==> config.mk <==
export PLATFORM = asap7
export DESIGN_NAME = key_entry_ctrl_flat
export DESIGN_NICKNAME = d
export VERILOG_FILES = /design/src/rtl/key_entry_pkg.sv /design/src/rtl/key_entry_ctrl_if.sv /design/src/rtl/key_debounce.sv /design/src/rtl/key_entry_ctrl.sv /design/src/flat_wrapper.sv
export SDC_FILE = /design/constraint.sdc
export NUM_CORES = 1
export LEC_CHECK = 0
export BUFFER_PORTS_ARGS = -buffer_cell BUFx2_ASAP7_75t_R
export CORE_UTILIZATION = 65
export CORNER = BC
export DETAILED_ROUTE_END_ITERATION = 12
export GPL_TIMING_DRIVEN = 0
export PLACE_DENSITY = 0.95
export SLEW_MARGIN = 20
export SYNTH_ARGS = -nofsm -noshare
export SYNTH_HDL_FRONTEND = slang
export SYNTH_SLANG_ARGS = --single-unit
==> constraint.sdc <==
# times in ps, capacitances in fF
create_clock -name clk_50M -period 320 [get_ports clk_50M]
set_clock_uncertainty 5 [all_clocks]
set_input_delay 64 -clock clk_50M [delete_from_list [all_inputs] [get_ports clk_50M]]
set_output_delay 64 -clock clk_50M [all_outputs]
set_load 1 [all_outputs]
==> src/rtl/key_entry_pkg.sv <==
// Shared types for the front-panel key entry block: FSM states, key bit map, decoded events.
// Latency: n/a (types and constants only).
// Backpressure: n/a.
package key_entry_pkg;

  // FSM states; the encodings are shown on the panel display.
  typedef enum logic [2:0] {
    S_DIM   = 3'd0,
    S_ELEM  = 3'd1,
    S_READY = 3'd2,
    S_REQ   = 3'd3,
    S_BUSY  = 3'd4
  } state_t;

  // Bit positions of the populated keys in key_in; bits 2 and 6 are unpopulated.
  localparam int NUM_KEYS  = 8;
  localparam int KEY_INC   = 0;
  localparam int KEY_DEC   = 1;
  localparam int KEY_WR    = 3;
  localparam int KEY_CFM   = 4;
  localparam int KEY_START = 5;
  localparam int KEY_ABORT = 7;

  // The single key event the FSM acts on in a given cycle.
  typedef enum logic [2:0] {
    EV_NONE  = 3'd0,
    EV_INC   = 3'd1,
    EV_DEC   = 3'd2,
    EV_WR    = 3'd3,
    EV_CFM   = 3'd4,
    EV_START = 3'd5,
    EV_ABORT = 3'd6
  } ev_t;

endpackage

==> src/rtl/key_entry_ctrl_if.sv <==
// Operand-store write port and start/ack/done handshake between the key sequencer and the datapath.
// Latency: wires only.
// Backpressure: start_req is held until start_ack; the write port has no backpressure.
interface key_entry_ctrl_if #(
  parameter int DW = 4,
  parameter int AW = 3
);
  logic          wr_en;
  logic [AW-1:0] wr_addr;
  logic [DW-1:0] wr_data;
  logic          start_req;
  logic          start_ack;
  logic          op_done;

  // Sequencer side.
  modport master (
    output wr_en, wr_addr, wr_data, start_req,
    input  start_ack, op_done
  );

  // Operand store / datapath side.
  modport slave (
    input  wr_en, wr_addr, wr_data, start_req,
    output start_ack, op_done
  );
endinterface

==> src/rtl/key_debounce.sv <==
// One key: 2-flop synchronizer, stable-count debounce, single-cycle press pulse on debounced 1->0.
// Latency: press 3 cycles after the raw edge without KEY_DEBOUNCE_EN, DEBOUNCE_CYC+2 cycles with it.
// Backpressure: none; a press pulse is produced regardless of whether anything consumes it.
module key_debounce #(
  parameter int DEBOUNCE_CYC = 1000
) (
  input  logic clk_50M,
  input  logic rst_n,
  input  logic key_raw,
  output logic press
);

  // Without debounce the level follows the synchronizer after a single differing sample,
  // which is the same counter with a window of one.
`ifdef KEY_DEBOUNCE_EN
  localparam int THRESH = DEBOUNCE_CYC;
`else
  localparam int THRESH = 1;
`endif
  localparam int             CW       = $clog2(DEBOUNCE_CYC + 1);
  localparam logic [CW-1:0]  CNT_LAST = CW'(THRESH - 1);
  localparam logic [CW-1:0]  CNT_ONE  = CW'(1);

  logic          sync_q0;
  logic          sync_q1;
  logic          level;
  logic          level_upd;
  logic [CW-1:0] cnt;

  // Level flips on the last sample of an unbroken run of differing samples.
  assign level_upd = (sync_q1 != level) && (cnt == CNT_LAST);

  // Bring the asynchronous key into clk_50M; released (1) out of reset.
  always_ff @(posedge clk_50M or negedge rst_n) begin
    if (!rst_n) begin
      sync_q0 <= 1'b1;
      sync_q1 <= 1'b1;
    end else begin
      sync_q0 <= key_raw;
      sync_q1 <= sync_q0;
    end
  end

  // Count consecutive cycles the synchronized key disagrees with the level; any bounce restarts it.
  always_ff @(posedge clk_50M or negedge rst_n) begin
    if (!rst_n) begin
      cnt <= '0;
    end else if ((sync_q1 == level) || level_upd) begin
      cnt <= '0;
    end else begin
      cnt <= cnt + CNT_ONE;
    end
  end

  // Accept the new level and flag a press only on the released-to-pressed transition.
  always_ff @(posedge clk_50M or negedge rst_n) begin
    if (!rst_n) begin
      level <= 1'b1;
      press <= 1'b0;
    end else begin
      press <= level_upd & level;
      if (level_upd) begin
        level <= sync_q1;
      end
    end
  end

endmodule

==> src/rtl/key_entry_ctrl.sv <==
// Front-panel sequencer: debounced keys drive an entry FSM that writes dim/operands and starts the datapath.
// Latency: registered outputs change the cycle after a press event; start_req drops the cycle after start_ack.
// Backpressure: start_req held until start_ack; keys other than abort are ignored while in S_REQ/S_BUSY.
// Build option: define KEY_DEBOUNCE_EN for full debounce; undefined gives a 3-cycle raw-to-event path.
module key_entry_ctrl
  import key_entry_pkg::*;
#(
  parameter int DEBOUNCE_CYC = 1000,
  parameter int VAL_MAX      = 9,
  parameter int DIM_MAX      = 8,
  parameter int DW           = 4,
  parameter int AW           = 3
) (
  input  logic                    clk_50M,
  input  logic                    rst_n,
  input  logic [NUM_KEYS-1:0]     key_in,
  key_entry_ctrl_if.master        bus,
  output logic [AW:0]             dim_out,
  output logic [AW:0]             elem_cnt,
  output logic [2:0]              state_out,
  output logic                    err
);

  localparam logic [AW:0]   DIM_TOP = (AW+1)'(DIM_MAX);
  localparam logic [AW:0]   CNT_ONE = (AW+1)'(1);
  localparam logic [DW-1:0] VAL_TOP = DW'(VAL_MAX);
  localparam logic [DW-1:0] VAL_ONE = DW'(1);

  logic [NUM_KEYS-1:0] press;
  logic                unused_keys;
  ev_t                 ev;

  state_t        state, state_nxt;
  logic [AW:0]   dim, dim_nxt;
  logic [AW:0]   idx, idx_nxt;
  logic [DW-1:0] cur_val, cur_val_nxt;
  logic          wr_en_q, wr_en_nxt;
  logic [AW-1:0] wr_addr_q, wr_addr_nxt;
  logic [DW-1:0] wr_data_q, wr_data_nxt;
  logic          start_req_q;
  logic          err_q, err_nxt;

  for (genvar k = 0; k < NUM_KEYS; k++) begin : g_key
    key_debounce #(
      .DEBOUNCE_CYC (DEBOUNCE_CYC)
    ) u_db (
      .clk_50M (clk_50M),
      .rst_n   (rst_n),
      .key_raw (key_in[k]),
      .press   (press[k])
    );
  end

  // Keys 2 and 6 are unpopulated on the board; their presses are deliberately dropped.
  assign unused_keys = press[2] ^ press[6];

  // Keep only the highest-priority press of the cycle: abort > start > confirm > write > dec > inc.
  always_comb begin
    ev = EV_NONE;
    if      (press[KEY_ABORT]) ev = EV_ABORT;
    else if (press[KEY_START]) ev = EV_START;
    else if (press[KEY_CFM])   ev = EV_CFM;
    else if (press[KEY_WR])    ev = EV_WR;
    else if (press[KEY_DEC])   ev = EV_DEC;
    else if (press[KEY_INC])   ev = EV_INC;
  end

  // Entry FSM next state, dimension/index/value updates, write strobe and error pulse.
  always_comb begin
    state_nxt   = state;
    dim_nxt     = dim;
    idx_nxt     = idx;
    cur_val_nxt = cur_val;
    wr_en_nxt   = 1'b0;
    wr_addr_nxt = wr_addr_q;
    wr_data_nxt = wr_data_q;
    err_nxt     = 1'b0;

    if (ev == EV_ABORT) begin
      state_nxt   = S_DIM;
      dim_nxt     = '0;
      idx_nxt     = '0;
      cur_val_nxt = '0;
    end else begin
      case (state)
        S_DIM: begin
          case (ev)
            EV_INC: dim_nxt = (dim == DIM_TOP) ? '0 : dim + CNT_ONE;
            EV_DEC: dim_nxt = (dim == '0) ? DIM_TOP : dim - CNT_ONE;
            EV_CFM: begin
              if (dim == '0) begin
                err_nxt = 1'b1;
              end else begin
                state_nxt   = S_ELEM;
                idx_nxt     = '0;
                cur_val_nxt = '0;
              end
            end
            EV_WR, EV_START: err_nxt = 1'b1;
            default: ;
          endcase
        end
        S_ELEM: begin
          case (ev)
            EV_INC: cur_val_nxt = (cur_val == VAL_TOP) ? '0 : cur_val + VAL_ONE;
            EV_DEC: cur_val_nxt = (cur_val == '0) ? VAL_TOP : cur_val - VAL_ONE;
            EV_WR: begin
              // cur_val is kept after a write so runs of equal operands need no re-entry.
              if (idx < dim) begin
                wr_en_nxt   = 1'b1;
                wr_addr_nxt = idx[AW-1:0];
                wr_data_nxt = cur_val;
                idx_nxt     = idx + CNT_ONE;
              end else begin
                err_nxt = 1'b1;
              end
            end
            EV_CFM: begin
              if (idx == '0) err_nxt = 1'b1;
              else           state_nxt = S_READY;
            end
            EV_START: err_nxt = 1'b1;
            default: ;
          endcase
        end
        S_READY: begin
          case (ev)
            EV_START: state_nxt = S_REQ;
            EV_INC, EV_DEC, EV_WR, EV_CFM: err_nxt = 1'b1;
            default: ;
          endcase
        end
        S_REQ: begin
          // An op_done coinciding with the ack is not looked at here and is lost.
          if (bus.start_ack) state_nxt = S_BUSY;
        end
        S_BUSY: begin
          if (bus.op_done) begin
            state_nxt   = S_DIM;
            dim_nxt     = '0;
            idx_nxt     = '0;
            cur_val_nxt = '0;
          end
        end
        default: state_nxt = S_DIM;
      endcase
    end
  end

  // State and entry registers.
  always_ff @(posedge clk_50M or negedge rst_n) begin
    if (!rst_n) begin
      state   <= S_DIM;
      dim     <= '0;
      idx     <= '0;
      cur_val <= '0;
    end else begin
      state   <= state_nxt;
      dim     <= dim_nxt;
      idx     <= idx_nxt;
      cur_val <= cur_val_nxt;
    end
  end

  // Registered outputs; start_req tracks S_REQ so it falls with the ack or an abort.
  always_ff @(posedge clk_50M or negedge rst_n) begin
    if (!rst_n) begin
      wr_en_q     <= 1'b0;
      wr_addr_q   <= '0;
      wr_data_q   <= '0;
      start_req_q <= 1'b0;
      err_q       <= 1'b0;
    end else begin
      wr_en_q     <= wr_en_nxt;
      wr_addr_q   <= wr_addr_nxt;
      wr_data_q   <= wr_data_nxt;
      start_req_q <= (state_nxt == S_REQ);
      err_q       <= err_nxt;
    end
  end

  assign bus.wr_en     = wr_en_q;
  assign bus.wr_addr   = wr_addr_q;
  assign bus.wr_data   = wr_data_q;
  assign bus.start_req = start_req_q;
  assign dim_out       = dim;
  assign elem_cnt      = idx;
  assign state_out     = state;
  assign err           = err_q;

endmodule

==> src/flat_wrapper.sv <==
// flat-port wrapper written by rule: the top's interface ports become plain ports
module key_entry_ctrl_flat import key_entry_pkg::*;
#(
  parameter int DEBOUNCE_CYC = 1000,
  parameter int VAL_MAX      = 9,
  parameter int DIM_MAX      = 8,
  parameter int DW           = 4,
  parameter int AW           = 3
)
  (clk_50M, rst_n, key_in, dim_out, elem_cnt, state_out, err, bus_wr_en, bus_wr_addr, bus_wr_data, bus_start_req, bus_start_ack, bus_op_done);
  key_entry_ctrl_if #(.DW(DW), .AW(AW)) bus_i ();
  input  logic clk_50M;
  input  logic rst_n;
  input  logic [NUM_KEYS-1:0] key_in;
  output logic [AW:0] dim_out;
  output logic [AW:0] elem_cnt;
  output logic [2:0] state_out;
  output logic err;
  output wire logic [$bits(bus_i.wr_en)-1:0] bus_wr_en;
  output wire logic [$bits(bus_i.wr_addr)-1:0] bus_wr_addr;
  output wire logic [$bits(bus_i.wr_data)-1:0] bus_wr_data;
  output wire logic [$bits(bus_i.start_req)-1:0] bus_start_req;
  input wire logic [$bits(bus_i.start_ack)-1:0] bus_start_ack;
  input wire logic [$bits(bus_i.op_done)-1:0] bus_op_done;
  assign bus_wr_en = bus_i.wr_en;
  assign bus_wr_addr = bus_i.wr_addr;
  assign bus_wr_data = bus_i.wr_data;
  assign bus_start_req = bus_i.start_req;
  assign bus_i.start_ack = bus_start_ack;
  assign bus_i.op_done = bus_op_done;
  key_entry_ctrl #(.DEBOUNCE_CYC(DEBOUNCE_CYC), .VAL_MAX(VAL_MAX), .DIM_MAX(DIM_MAX), .DW(DW), .AW(AW)) u_core (.clk_50M(clk_50M), .rst_n(rst_n), .key_in(key_in), .bus(bus_i), .dim_out(dim_out), .elem_cnt(elem_cnt), .state_out(state_out), .err(err));
endmodule
# ---- Word-level counts from Yosys, hierarchy flattened
# Index checks and enable logic that the tools add are counted.
dict set report word_totals {
  mem_bits_rw 0
  mem_count 0
  regBits 109
  in_bits 12
  latchBits 0
  mem_bits_ro 0
  elab_cells 170
  out_inout_bits 21
}
dict set report classes {
  muxes 50
  reduce_logical 30
  order_cmp 1
  addsub 11
  div_mod_pow 0
  n_eq_ne 32
  multipliers 0
  n_shift 0
  bitwise 7
}
# operator n
set ops {}
lappend ops {{10-bit by 1-bit adder with 10-bit output, second input constant} 6}
lappend ops {{10-bit zero test} 6}
lappend ops {{10-bit two-way mux} 6}
lappend ops {{4-bit two-way mux} 12}
lappend ops {{3-bit two-way mux} 13}
lappend ops {{4-bit case mux with 2 select lines} 3}
lappend ops {{4-bit case mux with 3 select lines} 2}
lappend ops {{3-bit by 2-bit equality test with 1-bit output, second input constant} 5}
lappend ops {{3-bit case mux with 5 select lines} 1}
lappend ops {{4-bit by 1-bit adder with 4-bit output, second input constant} 3}
lappend ops {{3-bit equality test, second input constant} 4}
lappend ops {{4-bit zero test} 3}
lappend ops {{1-bit two-way mux} 10}
lappend ops {{3-bit by 1-bit != test with 1-bit output, second input constant} 3}
lappend ops {{4-bit equality test, second input constant} 2}
lappend ops {{4-bit by 1-bit != test with 1-bit output, second input constant} 2}
lappend ops {{4-bit by 1-bit subtractor with 4-bit output, second input constant} 2}
lappend ops {{1-bit AND} 6}
lappend ops {{1-bit equality test} 6}
lappend ops {{3-bit by 1-bit equality test with 1-bit output, second input constant} 2}
lappend ops {{1-bit logical AND} 6}
lappend ops {{1-bit logical OR} 6}
lappend ops {{1-bit != test} 6}
lappend ops {{3-bit by 2-bit != test with 1-bit output, second input constant} 2}
lappend ops {{other kinds (13)} 14}

# ---- Longest topological paths before layout
# Gate-level depths: netlist of run 1.
dict set report logic_depth {
  depth_word 11
  depth_mapped 9
  ltp_nobuf 7
}

# ---- By module
# Synthesis of run 1 repeated with hierarchy kept, for this count alone.
dict set report unflattened {
  cells_unflattened 567
  hier_area_um2 88.063
}
# module n_inst area_per_inst_um2 cells_each seq_area_each_um2
set modules_own_cells {}
lappend modules_own_cells {key_debounce 6 9.929 57 5.307}
lappend modules_own_cells {key_entry_ctrl 1 28.489 225 9.477}

# ---- Worst setup path before layout of run 1
# OpenSTA, ideal clock, no wires.
dict set report synth_timing {
  path_kind {reg-to-reg}
  startpoint {register u_core.g_key[0].u_db.cnt[0]}
  endpoint {register u_core.g_key[0].u_db.cnt[9]}
  required_ps 300.4
  t_arrival_ps 202.9
  synth_period_minus_slack_ps 222.5
  path_buffers 0
  slack_ps 97.5
  stages_incl_launch_ff 7
  setup_time_ps 14.6
  cell_sequence {DFFASRHQNx1 > OR4x1 > OR2x2 > OR3x1 > OR3x1 > XOR2x2 > AND2x4}
}
dict set report synth_between {
  elab_chain_cells 4
  elab_cells_between_ends 5
  classes_between {1 x add/sub; 1 x mux; 3 x reduce/logical}
}
# element line
set synth_lines {}
lappend synth_lines {{start, declared} key_debounce.sv:28} ;# logic [CW-1:0] cnt;
lappend synth_lines {{start signal, assigned} key_debounce.sv:51} ;# cnt <= cnt + CNT_ONE;
lappend synth_lines {{parallel branches: the longest is 3 deep, another holds 10-bit by 1-bit adder with 10-bit output} --}
lappend synth_lines {{10-bit two-way mux *} key_debounce.sv:48} ;# end else if ((sync_q1 == level) || level_upd) begin
# Every way passes the cells marked *.
# A chain may end at the register's enable or synchronous reset.

# ---- Worst setup path in the final report of run 1
dict set report layout_timing {
  startpoint {register u_core.g_key[4].u_db.cnt[0]}
  endpoint {register u_core.g_key[4].u_db.cnt[9]}
}
dict set report layout_between {
  elab_chain_cells 4
  elab_cells_between_ends 5
  classes_between {1 x add/sub; 1 x mux; 3 x reduce/logical}
}
# element line
set layout_lines {}
lappend layout_lines {{start, declared} key_debounce.sv:28}
lappend layout_lines {{start signal, assigned} key_debounce.sv:51}
lappend layout_lines {{parallel branches: the longest is 3 deep, another holds 10-bit by 1-bit adder with 10-bit output} --}
lappend layout_lines {{10-bit two-way mux *} key_debounce.sv:48}
# Marks and branches as above.

==> impl_metrics.xml, run 1 <==
<?xml version="1.0" encoding="UTF-8"?>
<metrics>
  <group name="grt">
    <metric name="grt_pass1_vias" unit="">4828</metric>
    <metric name="grt_usage" unit="">0.0967</metric>
    <metric name="grt_start_max_net_pins" unit="">41</metric>
    <metric name="global_route_wire_length_before_repair" unit="µm">2160</metric>
    <metric name="global_route.overflow_total" unit="">0</metric>
  </group>
  <group name="floorplan">
    <metric name="die-height" unit="µm">13.0</metric>
    <metric name="rows" unit="">40</metric>
    <metric name="die-area" unit="µm²">170</metric>
    <metric name="io_pins" unit="">33</metric>
    <metric name="initial_core_util" unit="">0.669</metric>
    <metric name="core_area" unit="µm²">118</metric>
    <metric name="horizontal_extent_of_the_die" unit="µm">13.0</metric>
  </group>
  <group name="run">
    <metric name="cap_violations" unit="">0</metric>
  </group>
  <group name="setup_path">
    <metric name="setup.worst_path.class" unit="">reg -&gt; reg</metric>
    <metric name="worst_setup_path_end_kind" unit="">register</metric>
    <metric name="worst_ep_arrival_time" unit="ps">270</metric>
    <metric name="crit_start" unit="">u_core.g_key[4].u_db.cnt[0]</metric>
    <metric name="critical_path_peak_fanout" unit="">6</metric>
    <metric name="critical-path-max-stage-delay" unit="ps">60</metric>
    <metric name="timing.critical_path.slowest_stage_cell" unit="">DFFASRHQNx1</metric>
    <metric name="required_time_of_the_critical_path" unit="ps">352</metric>
    <metric name="cp_cell_sequence" unit="">OR4x1 -&gt; OR2x2 -&gt; OR3x1 -&gt; OR3x1 -&gt; XOR2x2 -&gt; AND2x4</metric>
    <metric name="critical_path_s_most_frequent_cell" unit="">OR3x1</metric>
    <metric name="worst_r2r_startpoint" unit="">u_core.g_key[4].u_db.cnt[0]</metric>
    <metric name="worst_setup_path_start_kind" unit="">register</metric>
  </group>
  <group name="drt">
    <metric name="top_signal_layer_used" unit="">M5</metric>
    <metric name="final_antenna_net_count" unit="">0</metric>
    <metric name="wl_m2" unit="µm">421</metric>
    <metric name="vias" unit="">5107</metric>
    <metric name="average_wire_length_per_cell_after_detail_routing" unit="µm">1.70</metric>
    <metric name="drtPass1Iterations" unit="">4</metric>
    <metric name="routed_wirelength" unit="µm">1260</metric>
    <metric name="dr_wl_m3" unit="µm">703</metric>
    <metric name="avgViaCountPerCell" unit="">6.88</metric>
    <metric name="wl_m4" unit="µm">115</metric>
    <metric name="first_iter_violations" unit="">192</metric>
    <metric name="drc" unit="">0</metric>
  </group>
  <group name="synthesis">
    <metric name="yosysSeqAreaShare" unit="">0.522</metric>
    <metric name="yosysWarningCount" unit="">1</metric>
    <metric name="postSynthCellCount" unit="">506</metric>
    <metric name="postSynthRegisterBits" unit="">109</metric>
    <metric name="synth_top_cell_area_share" unit="">0.522</metric>
    <metric name="syn_area_per_cell" unit="µm²">0.156</metric>
    <metric name="synthesis.area" unit="µm²">79.2</metric>
    <metric name="yosys-top-cells-area" unit="">DFFASRHQNx1, NAND2x1, AND3x1</metric>
    <metric name="yosysTopAreaCell" unit="">DFFASRHQNx1</metric>
    <metric name="netlist-cell-type-count" unit="">38</metric>
  </group>
  <group name="power_and_ir_drop">
    <metric name="power" unit="W">0.00104</metric>
    <metric name="cellPowerDensity" unit="mW/mm²">11500</metric>
    <metric name="ir_drop" unit="µV">8150</metric>
    <metric name="p_leak" unit="nW">43.2</metric>
  </group>
  <group name="sta">
    <metric name="timing.final.crit_period" unit="ps">238</metric>
    <metric name="grt_setup_unrepaired" unit="">no</metric>
    <metric name="timing.final.setup_violations" unit="">0</metric>
    <metric name="timing.slew.headroom" unit="">0.633</metric>
    <metric name="final_hold_viol_count" unit="">0</metric>
    <metric name="layout_worst_path_cycle_share" unit="">0.743</metric>
    <metric name="number_of_pins_with_negative_max_slew_slack_in_the_final_report" unit="">0</metric>
    <metric name="fmax" unit="GHz">4.20</metric>
    <metric name="setup_total_negative_slack" unit="ps">0</metric>
    <metric name="tightest_slew" unit="ps">117</metric>
  </group>
  <group name="hold_path">
    <metric name="holdCritStartpoint" unit="">key_in[1]</metric>
    <metric name="worstHoldPathType" unit="">in -&gt; reg</metric>
  </group>
  <group name="clock_network">
    <metric name="numCtsBuffers" unit="">9</metric>
    <metric name="postCtsHoldBufs" unit="">0</metric>
    <metric name="cts_post_setup_buffers_inserted" unit="">0</metric>
    <metric name="cts-htree-levels" unit="">3</metric>
    <metric name="cts_tree" unit="">built</metric>
    <metric name="worst_skew_pair.late_latency" unit="ps">51</metric>
    <metric name="clock_sink_count" unit="">109</metric>
    <metric name="cts_max_path_buffers" unit="">2</metric>
    <metric name="postCtsResizedCells" unit="">0</metric>
    <metric name="clk_root_buffer_cell" unit="">BUFx4</metric>
    <metric name="path_clk_slew" unit="ps">21</metric>
  </group>
  <group name="placement">
    <metric name="globalplace.congestion" unit="">0.550</metric>
    <metric name="hpwl" unit="µm">935</metric>
    <metric name="buffer_ports.inserted" unit="">30</metric>
  </group>
  <group name="cells_and_area">
    <metric name="antenna_cells" unit="">0</metric>
    <metric name="post_route_cells_drive_above_1_share" unit="">0.243</metric>
    <metric name="final_nets" unit="">669</metric>
    <metric name="layout.cells.most_common_list" unit="">DFFASRHQNx1, TIEHIx1, NAND2x1, AND3x1, INVx1</metric>
    <metric name="layout-area-overhead-vs-synth" unit="%">15.0</metric>
  </group>
  <group name="run_status">
    <metric name="outcome" unit="">complete, no violations</metric>
  </group>
</metrics>
[layout make-up]
type | instances | area (µm²)
Tap cell | 80 | 2.33
Clock inverter | 2 | 0.146
Timing Repair Buffer | 32 | 2.84
Tie cell | 109 | 4.77
Buffer | 15 | 1.52
Sequential cell | 109 | 41.3
Inverter | 47 | 2.29
Multi-Input combinational cell | 334 | 34.0
Clock buffer | 14 | 1.85
Fill cell | 539 | 27.3
[power breakdown]
part | internal [W] | switching, W | leakage, nW | total, W
Sequential | 0.000382 | 0.0000249 | 11.5 | 0.000407
Combinational | 0.000153 | 0.000172 | 30.1 | 0.000326
Clock | 0.000148 | 0.000163 | 1.62 | 0.000311
Total | 0.000683 | 0.000360 | 43.2 | 0.00104
[routing by layer]
| metal | GRT usage | up-vias |
|---|---|---|
| M7 | 0 | - |
| M6 | 0 | 0 |
| M5 | 0.0256 | 0 |
| M4 | 0.0269 | 27 |
| M3 | 0.211 | 294 |
| M2 | 0.210 | 2864 |
| M1 | - | 1922 |
[sequential cells by signal (all words and copies together), names as in the netlist]
signal	cells
u_core.dim_out	4
u_core.bus.start_req	1
u_core.g_key.u_db.sync_q1	6
u_core.bus.wr_data	4
u_core.bus.wr_en	1
u_core.state_out	3
u_core.g_key.u_db.press	6
u_core.err	1
u_core.bus.wr_addr	3
u_core.cur_val	4
u_core.g_key.u_db.cnt	60
u_core.elem_cnt	4
u_core.g_key.u_db.sync_q0	6
u_core.g_key.u_db.level	6
[logic make-up (layout without fill, tap and decap cells)]
family,after synthesis,in the layout,share of synthesized area
compound gates,73,73,0.104
xor+xnor,22,22,0.0446
buf+inv,62,110,0.0481
flops,109,109,0.522
other cells,1,109,0.000552
simple gates,239,239,0.281
[cells in the mapped netlist, drive strengths merged]
library cell    n
OR3            33
OR2            14
AND3           56
NOR2           14
NAND2          59
AND2           22
OA21           25
OA211           3
XOR2           13
XNOR2           9
AOI211          1
AO21           13
AOI221          1
AO221           4
AOI22           1
AND5            4
OAI22           5
AO32            2
TIEHI           1
OR4             7
DFFASRHQN     109
AND4           29
OAI21          14
BUF            15
INV            47
AOI21           4
NAND3           1
[per-stage QoR]
step | worst slack, ps | util | instances | hold WS [ps] | area [µm²]
floorplan | 97.5 | - | 614 | 25.8 | 83.9
global placement | 51.6 | 0.747 | 724 | 26.0 | 88.4
detailed placement | 86.5 | 0.752 | 726 | 26.3 | 89.1
CTS | 82.5 | 0.769 | 742 | 4.55 | 91.1
global route | 76.5 | 0.769 | 742 | 1.43 | 91.1
finish | 82.2 | 0.769 | 742 | 5.46 | 91.1
[worst paths after layout]
kind | endpoint | slack [ps] | cells after the start
setup / recovery | u_core.g_key[4].u_db.cnt[9] | 82 | 6
hold / removal | u_core.g_key[1].u_db.sync_q0 | 5 | 1
min in group asynchronous | u_core.bus.wr_data[1] | 15 | 1
max in group asynchronous | u_core.g_key[1].u_db.level | 209 | 2
setup reg to reg | u_core.g_key[4].u_db.cnt[9] | 82 | 6
hold reg to reg | u_core.g_key[1].u_db.sync_q1 | 26 | 1
[critical path: cells and delay by family, from the launching register on]
kind | cells | cell delay [ps]
xor gates and xnor gates | 1 | 26
DFF | 1 | 60
and+or+nand+nor | 5 | 132
(Power assumes the default switching activity.)
==> run 2: changes to the inputs <==
--- a/config.mk
+++ b/config.mk
@@ -5,12 +5,13 @@
 export SDC_FILE = /design/constraint.sdc
 export NUM_CORES = 1
 export LEC_CHECK = 0
+export ABC_AREA = 1
 export BUFFER_PORTS_ARGS = -buffer_cell BUFx2_ASAP7_75t_R
-export CORE_UTILIZATION = 65
+export CORE_UTILIZATION = 56
 export CORNER = BC
 export DETAILED_ROUTE_END_ITERATION = 12
 export GPL_TIMING_DRIVEN = 0
-export PLACE_DENSITY = 0.95
+export PLACE_DENSITY = 0.89
 export SLEW_MARGIN = 20
 export SYNTH_ARGS = -nofsm -noshare
 export SYNTH_HDL_FRONTEND = slang
==> constraint.sdc (replaced) <==
# times in ps, capacitances in fF
create_clock -name clk_50M -period 200 [get_ports clk_50M]
set_clock_uncertainty 5 [all_clocks]
set_input_delay 40 -clock clk_50M [delete_from_list [all_inputs] [get_ports clk_50M]]
set_output_delay 40 -clock clk_50M [all_outputs]
set_load 1 [all_outputs]
==> run 2 against run 1 <==
- the run now ends with negative setup slack unresolved
- sequential share of layout area fell by 7.4 points
- power increased to 2.7 times the previous value
- sequential power up 98%
- setup slack worse by 90 ps
- critical path type unchanged
- critical endpoint is now u_core.bus.wr_addr[0]
==> impl_metrics.xml, run 2 <==
<?xml version="1.0" encoding="UTF-8"?>
<metrics>
  <group name="synthesis">
    <metric name="netlist-cell-type-count" unit="">33</metric>
    <metric name="yosysSeqAreaShare" unit="">0.451</metric>
    <metric name="xor_xnor_share_of_the_synthesized_area" unit="">0.0787</metric>
    <metric name="postSynthCellCount" unit="">618</metric>
    <metric name="synth_top_cell_area_share" unit="">0.451</metric>
    <metric name="synth.cells.most_frequent" unit="">DFFASRHQNx1, INVx1, NOR2x1</metric>
    <metric name="yosysWarningCount" unit="">1</metric>
    <metric name="post-synth-top-count-cell" unit="">DFFASRHQNx1</metric>
    <metric name="yosysTopAreaCell" unit="">DFFASRHQNx1</metric>
    <metric name="synthesis.area" unit="µm²">91.7</metric>
    <metric name="share_of_synthesized_cell_area_in_full_adder_half_adder_and_majority_cells" unit="">0</metric>
    <metric name="syn_area_per_cell" unit="µm²">0.148</metric>
    <metric name="yosys-top-cells-area" unit="">DFFASRHQNx1, NOR2x1, XOR2x2</metric>
    <metric name="synth_compound_area_frac" unit="">0.109</metric>
    <metric name="postSynthRegisterBits" unit="">109</metric>
    <metric name="simple_gate_portion_of_the_synthesized_area" unit="">0.293</metric>
    <metric name="dominant_combinational_cell_family_by_area_after_synthesis" unit="">simple AND/OR/NAND/NOR gates</metric>
    <metric name="synth_flop_cell" unit="">DFFASRHQNx1</metric>
    <metric name="synth-async-reset-ratio" unit="">1.00</metric>
  </group>
  <group name="drt">
    <metric name="final_antenna_net_count" unit="">0</metric>
    <metric name="average_wire_length_per_cell_after_detail_routing" unit="µm">1.46</metric>
    <metric name="routed_wirelength" unit="µm">1350</metric>
    <metric name="drtPass1Iterations" unit="">3</metric>
    <metric name="avgViaCountPerCell" unit="">6.10</metric>
    <metric name="first_iter_violations" unit="">129</metric>
    <metric name="drc" unit="">0</metric>
    <metric name="vias" unit="">5636</metric>
  </group>
  <group name="setup_path">
    <metric name="critical-path-max-stage-delay" unit="ps">56</metric>
    <metric name="setup.worst_path.class" unit="">reg -&gt; reg</metric>
    <metric name="worst_setup_path_start_kind" unit="">register</metric>
    <metric name="cp_cell_sequence" unit="">BUFx3 -&gt; NOR2x2 -&gt; NOR2x1 -&gt; NAND2x1 -&gt; OAI21x1 -&gt; NOR2x2 -&gt; NAND2x2 -&gt; INVx5 -&gt; NAND2x2 -&gt; AND2x4</metric>
    <metric name="worst_ep_arrival_time" unit="ps">241</metric>
    <metric name="critical_path_buf_inv_count" unit="">2</metric>
    <metric name="timing.critical_path.slowest_stage_cell" unit="">DFFASRHQNx1</metric>
    <metric name="worst_setup_path_end_kind" unit="">register</metric>
    <metric name="worst_path_top_cell_family_by_delay" unit="">simple AND/OR/NAND/NOR gates</metric>
    <metric name="required_time_of_the_critical_path" unit="ps">233</metric>
    <metric name="critical_path_peak_fanout" unit="">6</metric>
  </group>
  <group name="run">
    <metric name="cap_violations" unit="">0</metric>
  </group>
  <group name="grt">
    <metric name="grt_start_max_net_pins" unit="">46</metric>
    <metric name="global_route_wire_length_before_repair" unit="µm">2290</metric>
    <metric name="grt_pass1_vias" unit="">5385</metric>
    <metric name="global_route.overflow_total" unit="">0</metric>
    <metric name="grt_usage" unit="">0.0797</metric>
  </group>
  <group name="floorplan">
    <metric name="core_area" unit="µm²">162</metric>
    <metric name="die-area" unit="µm²">219</metric>
    <metric name="die-height" unit="µm">14.8</metric>
    <metric name="rows" unit="">47</metric>
    <metric name="initial_core_util" unit="">0.567</metric>
    <metric name="horizontal_extent_of_the_die" unit="µm">14.8</metric>
    <metric name="io_pins" unit="">33</metric>
  </group>
  <group name="sta">
    <metric name="layout_worst_path_cycle_share" unit="">1.04</metric>
    <metric name="number_of_pins_with_negative_max_slew_slack_in_the_final_report" unit="">0</metric>
    <metric name="timing.final.ws_setup" unit="ps">-7.75</metric>
    <metric name="timing.slew.headroom" unit="">0.753</metric>
    <metric name="tightest_slew" unit="ps">79.2</metric>
    <metric name="timing.final.setup_violations" unit="">12</metric>
    <metric name="timing.final.crit_period" unit="ps">208</metric>
    <metric name="setup_total_negative_slack" unit="ps">-62.3</metric>
    <metric name="final_hold_viol_count" unit="">0</metric>
    <metric name="grt_setup_unrepaired" unit="">yes</metric>
    <metric name="fmax" unit="GHz">4.81</metric>
  </group>
  <group name="hold_path">
    <metric name="worstHoldPathType" unit="">in -&gt; reg</metric>
  </group>
  <group name="cells_and_area">
    <metric name="post_route_cells_drive_above_1_share" unit="">0.293</metric>
    <metric name="layout.cells.most_common_list" unit="">DFFASRHQNx1, TIEHIx1, INVx1, NOR2x1, BUFx2</metric>
    <metric name="max_ffs_per_register" unit="">60</metric>
    <metric name="final_nets" unit="">837</metric>
    <metric name="seq_area" unit="µm²">41.3</metric>
    <metric name="antenna_cells" unit="">0</metric>
    <metric name="footprint_of_the_multi_input_gates" unit="µm²">44.5</metric>
    <metric name="registers.top_by_ff_count" unit="">u_core.g_key.u_db.cnt</metric>
    <metric name="nFillCells" unit="">742</metric>
    <metric name="layout-area-overhead-vs-synth" unit="%">18.8</metric>
    <metric name="finish.cell_count_without_fillers" unit="">924</metric>
    <metric name="post-route-util" unit="">0.673</metric>
  </group>
  <group name="run_status">
    <metric name="outcome" unit="">complete, but fails checks</metric>
    <metric name="violations_in_the_final_reports" unit="">negative setup slack</metric>
  </group>
  <group name="power_and_ir_drop">
    <metric name="p_leak" unit="nW">56.6</metric>
    <metric name="ir_drop" unit="µV">9650</metric>
    <metric name="cellPowerDensity" unit="mW/mm²">26300</metric>
  </group>
  <group name="clock_network">
    <metric name="worst_skew_pair.late_latency" unit="ps">51</metric>
    <metric name="cts-htree-levels" unit="">3</metric>
    <metric name="clock_sink_count" unit="">109</metric>
    <metric name="numCtsBuffers" unit="">9</metric>
    <metric name="path_clk_slew" unit="ps">26</metric>
    <metric name="cts_tree" unit="">built</metric>
    <metric name="clk_root_buffer_cell" unit="">BUFx4</metric>
    <metric name="cts_max_path_buffers" unit="">2</metric>
  </group>
  <group name="placement">
    <metric name="buffer_ports.inserted" unit="">30</metric>
    <metric name="placed_cells" unit="">852</metric>
    <metric name="hpwl" unit="µm">981</metric>
    <metric name="globalplace.congestion" unit="">0.554</metric>
  </group>
</metrics>
-- run 2: worst paths after layout --
check	from	to	slack [ps]	cells after the start
min reg2reg	u_core.g_key[0].u_db.sync_q0	u_core.g_key[0].u_db.sync_q1	25	1
min in group asynchronous	rst_n	u_core.bus.wr_en	10	3
max in group asynchronous	rst_n	u_core.g_key[4].u_db.sync_q1	99	4
max	u_core.dim_out[3]	u_core.bus.wr_addr[0]	-8	10
min	key_in[5]	u_core.g_key[5].u_db.sync_q0	4	3
max reg2reg	u_core.dim_out[3]	u_core.bus.wr_addr[0]	-8	10
-- run 2: cell type report --
type,count,share of cell area
Timing Repair Buffer,88,0.0721
Tap cell,94,0.0252
Buffer,5,0.00589
Clock inverter,5,0.00402
Tie cell,109,0.0438
Sequential cell,109,0.380
Inverter,117,0.0513
Clock buffer,11,0.00978
Multi-Input combinational cell,386,0.408
-- run 2: per-stage QoR --
step | worst slack (ps) | power [W] | hold slack [ps] | cell area, µm²
after global placement | -52.5 | 0.00218 | 26.2 | 101
final | -7.75 | 0.00286 | 3.76 | 109
after floorplan | -3.74 | 0.00203 | 9.21 | 96.4
after CTS | -4.12 | 0.00273 | 2.83 | 107
after detailed placement | -16.6 | 0.00220 | 26.1 | 102
after global routing | -14.4 | 0.00297 | 1.64 | 109
-- run 2: repair_timing --
item | in CTS | in global routing
pin swaps | 12 | 23
resized for setup | 2 | 7
setup buffers | 23 | 17
cloned | 0 | 1
setup endpoints to repair | 18 | 22
hold endpoints to repair | 29 | 0
hold buffers | 15 | 0
-- run 2: logic make-up after synthesis --
logic type	Yosys count
and+or+nand+nor	251
buffers and inverters	122
DFF	109
AOI/OAI and AO/OA	90
xor gates and xnor gates	45
other	1
-- run 2: per-layer routing --
metal,vias up,wire (µm),GRT usage
M1,2239,-,-
M2,3158,496,0.171
M3,214,730,0.177
M4,25,95,0.0185
M5,0,23,0.0200
M6,0,0,0
M7,-,0,0
-- run 2: worst min-delay path: cells and delay by family --
family,cells,cell delay [ps]
buffers and inverters,3,35
-- run 2: where the power goes --
| part | internal [W] | switching (W) |
|---|---|---|
| clock | 0.000138 | 0.000274 |
| combinational | 0.000741 | 0.000902 |
| sequential | 0.000710 | 0.0000948 |
| total | 0.00159 | 0.00127 |
==> run 3: changes to the inputs <==
--- a/config.mk
+++ b/config.mk
@@ -5,13 +5,12 @@
 export SDC_FILE = /design/constraint.sdc
 export NUM_CORES = 1
 export LEC_CHECK = 0
-export ABC_AREA = 1
 export BUFFER_PORTS_ARGS = -buffer_cell BUFx2_ASAP7_75t_R
-export CORE_UTILIZATION = 56
+export CORE_UTILIZATION = 55
 export CORNER = BC
 export DETAILED_ROUTE_END_ITERATION = 12
 export GPL_TIMING_DRIVEN = 0
-export PLACE_DENSITY = 0.89
+export PLACE_DENSITY = 0.88
 export SLEW_MARGIN = 20
 export SYNTH_ARGS = -nofsm -noshare
 export SYNTH_HDL_FRONTEND = slang
==> run 3 against run 2 <==
- the flow still finishes with violations (negative setup slack)
- non-clock buffer count rose by 51
- sequential share of layout area increased by 3.4 points
- cell count down 8.3%
- utilization is 3.1 points higher
- global-route usage increased by 0.90 points
- power shrank 41%
- final area fell by 8.2%
- clock power rose by 3%
- via count decreased by 0.59%
- critical endpoint is now u_core.bus.wr_data[2]
==> impl_metrics.xml, run 3 (same netlist as run 1, synthesis figures left out) <==
<?xml version="1.0" encoding="UTF-8"?>
<metrics>
  <group name="cells_and_area">
    <metric name="layout-area-overhead-vs-synth" unit="%">26.2</metric>
    <metric name="registers.top_by_ff_count" unit="">u_core.g_key.u_db.cnt</metric>
    <metric name="max_ffs_per_register" unit="">60</metric>
    <metric name="seq_area" unit="µm²">41.3</metric>
    <metric name="stdcell_area" unit="µm²">99.9</metric>
    <metric name="footprint_of_the_multi_input_gates" unit="µm²">34.3</metric>
    <metric name="nFillCells" unit="">635</metric>
    <metric name="layout.cells.most_common_list" unit="">DFFASRHQNx1, TIEHIx1, BUFx3, AND3x1, NAND2x1</metric>
    <metric name="antenna_cells" unit="">0</metric>
    <metric name="post_route_cells_drive_above_1_share" unit="">0.352</metric>
    <metric name="final_nets" unit="">766</metric>
  </group>
  <group name="drt">
    <metric name="drc" unit="">0</metric>
    <metric name="routed_wirelength" unit="µm">1410</metric>
    <metric name="vias" unit="">5603</metric>
    <metric name="final_antenna_net_count" unit="">0</metric>
    <metric name="average_wire_length_per_cell_after_detail_routing" unit="µm">1.67</metric>
    <metric name="drtPass1Iterations" unit="">4</metric>
    <metric name="avgViaCountPerCell" unit="">6.62</metric>
    <metric name="first_iter_violations" unit="">141</metric>
  </group>
  <group name="clock_network">
    <metric name="numCtsBuffers" unit="">9</metric>
    <metric name="worst_skew_pair.late_latency" unit="ps">51</metric>
    <metric name="cts-htree-levels" unit="">3</metric>
    <metric name="cts_tree" unit="">built</metric>
    <metric name="clk_root_buffer_cell" unit="">BUFx4</metric>
    <metric name="clock_sink_count" unit="">109</metric>
    <metric name="path_clk_slew" unit="ps">23</metric>
    <metric name="cts_max_path_buffers" unit="">2</metric>
  </group>
  <group name="setup_path">
    <metric name="worst_setup_path_end_kind" unit="">register</metric>
    <metric name="setup.worst_path.class" unit="">reg -&gt; reg</metric>
    <metric name="timing.critical_path.slowest_stage_cell" unit="">DFFASRHQNx1</metric>
    <metric name="cp_cell_sequence" unit="">BUFx6f -&gt; NOR2x2 -&gt; AO221x1 -&gt; AO32x2 -&gt; NAND3x2 -&gt; INVx6 -&gt; BUFx12f -&gt; NAND2x2 -&gt; OA21x2</metric>
    <metric name="worst_setup_path_start_kind" unit="">register</metric>
    <metric name="critical-path-max-stage-delay" unit="ps">45</metric>
    <metric name="worstRegToRegCells" unit="">9</metric>
    <metric name="worst_ep_arrival_time" unit="ps">250</metric>
    <metric name="critical_path_peak_fanout" unit="">7</metric>
    <metric name="required_time_of_the_critical_path" unit="ps">231</metric>
  </group>
  <group name="floorplan">
    <metric name="io_pins" unit="">33</metric>
    <metric name="die-area" unit="µm²">196</metric>
    <metric name="horizontal_extent_of_the_die" unit="µm">14.0</metric>
    <metric name="core_area" unit="µm²">142</metric>
    <metric name="die-height" unit="µm">14.0</metric>
    <metric name="initial_core_util" unit="">0.558</metric>
    <metric name="rows" unit="">44</metric>
  </group>
  <group name="sta">
    <metric name="layout_worst_path_cycle_share" unit="">1.09</metric>
    <metric name="final_hold_viol_count" unit="">0</metric>
    <metric name="setup_total_negative_slack" unit="ps">-199</metric>
    <metric name="timing.final.setup_violations" unit="">21</metric>
    <metric name="timing.final.ws_setup" unit="ps">-18.5</metric>
    <metric name="fmax" unit="GHz">4.58</metric>
    <metric name="number_of_pins_with_negative_max_slew_slack_in_the_final_report" unit="">0</metric>
    <metric name="timing.final.crit_period" unit="ps">218</metric>
    <metric name="grt_setup_unrepaired" unit="">yes</metric>
    <metric name="tightest_slew" unit="ps">83.0</metric>
    <metric name="holdWs" unit="ps">5.03</metric>
    <metric name="timing.slew.headroom" unit="">0.741</metric>
  </group>
  <group name="run">
    <metric name="cap_violations" unit="">0</metric>
  </group>
  <group name="run_status">
    <metric name="outcome" unit="">complete, but fails checks</metric>
    <metric name="violations_in_the_final_reports" unit="">negative setup slack</metric>
  </group>
  <group name="placement">
    <metric name="place_area" unit="µm²">89.5</metric>
    <metric name="globalplace.congestion" unit="">0.522</metric>
    <metric name="buffer_ports.inserted" unit="">30</metric>
    <metric name="hpwl" unit="µm">889</metric>
  </group>
  <group name="grt">
    <metric name="grt_start_max_net_pins" unit="">42</metric>
    <metric name="grt_usage" unit="">0.0887</metric>
    <metric name="global_route.overflow_total" unit="">0</metric>
    <metric name="grt_pass1_vias" unit="">5176</metric>
    <metric name="global_route_wire_length_before_repair" unit="µm">2320</metric>
  </group>
  <group name="power_and_ir_drop">
    <metric name="cellPowerDensity" unit="mW/mm²">17000</metric>
    <metric name="ir_drop" unit="µV">4390</metric>
    <metric name="p_leak" unit="nW">55.4</metric>
    <metric name="power" unit="W">0.00170</metric>
  </group>
  <group name="hold_path">
    <metric name="worstHoldPathType" unit="">in -&gt; reg</metric>
    <metric name="hold-path-cell-count" unit="">3</metric>
  </group>
</metrics>
[run 3: changes by cell type in the layout (fill, tap and decap cells not counted), sizes merged, moves of 28 or more]
cell / delta
OR3: +31
BUF: +53
AND3: +47
NOR2: -73
INV: -72
OAI21: -28
[run 3: worst paths after layout]
kind / from / end / slack (ps)
worst max register to register: u_core.dim_out[0] / u_core.bus.wr_data[2] / -18
max in group asynchronous: rst_n / u_core.g_key[3].u_db.sync_q0 / 74
min in group asynchronous: rst_n / u_core.g_key[7].u_db.cnt[2] / 12
worst min-delay path: key_in[7] / u_core.g_key[7].u_db.sync_q0 / 5
worst max-delay path: u_core.dim_out[0] / u_core.bus.wr_data[2] / -18
worst min register to register: u_core.g_key[3].u_db.sync_q0 / u_core.g_key[3].u_db.sync_q1 / 25
[run 3: through the flow]
| stage | utilization | std cells | setup slack, ps |
|---|---|---|---|
| global route | 0.705 | 847 | -22.2 |
| CTS | 0.690 | 826 | -13.8 |
| detailed placement | 0.631 | 734 | -29.1 |
| finish | 0.705 | 847 | -18.5 |
| global placement | 0.626 | 732 | -52.1 |
| floorplan | - | 614 | -18.7 |
[run 3: what timing repair did]
| action | 4_1_cts | 5_1_grt |
|---|---|---|
| gates cloned | 0 | 0 |
| pin swaps | 27 | 35 |
| endpoints found under the hold margin | 30 | 3 |
| endpoints found under the setup margin | 31 | 34 |
| resized for setup | 4 | 9 |
| hold buffers | 14 | 2 |
| setup buffers | 63 | 20 |
[run 3: critical path: cells and delay by family (launching register included)]
family	cells	cell delay [ps]
buf+inv	3	43
flops	1	45
compound gates	3	72
simple gates	3	35
[run 3: final cells by class]
cell class,instances,share of cell area
inverters,47,0.0236
flip-flops and latches,109,0.414
clock buffers,13,0.0131
multi-input cells,334,0.344
well taps,88,0.0257
tie cells,109,0.0477
clock inverters,3,0.00248
repair buffers,131,0.115
plain buffers,13,0.0145
[run 3: report_power, final]
group	switching (W)	internal, W	leakage, nW
logic	0.000309	0.000320	42.8
registers	0.0000334	0.000611	11.5
clock network	0.000264	0.000159	1.15
total	0.000607	0.00109	55.4
[run 3: per-layer routing]
metal,GRT usage,wire (µm),vias up,part of all wire
M3,0.190,764,360,0.54
M1,-,-,2115,-
M5,0.0280,36,0,0.025
M4,0.0169,134,39,0.095
M7,0,0,-,0
M2,0.198,477,3089,0.34
M6,0,0,0,0
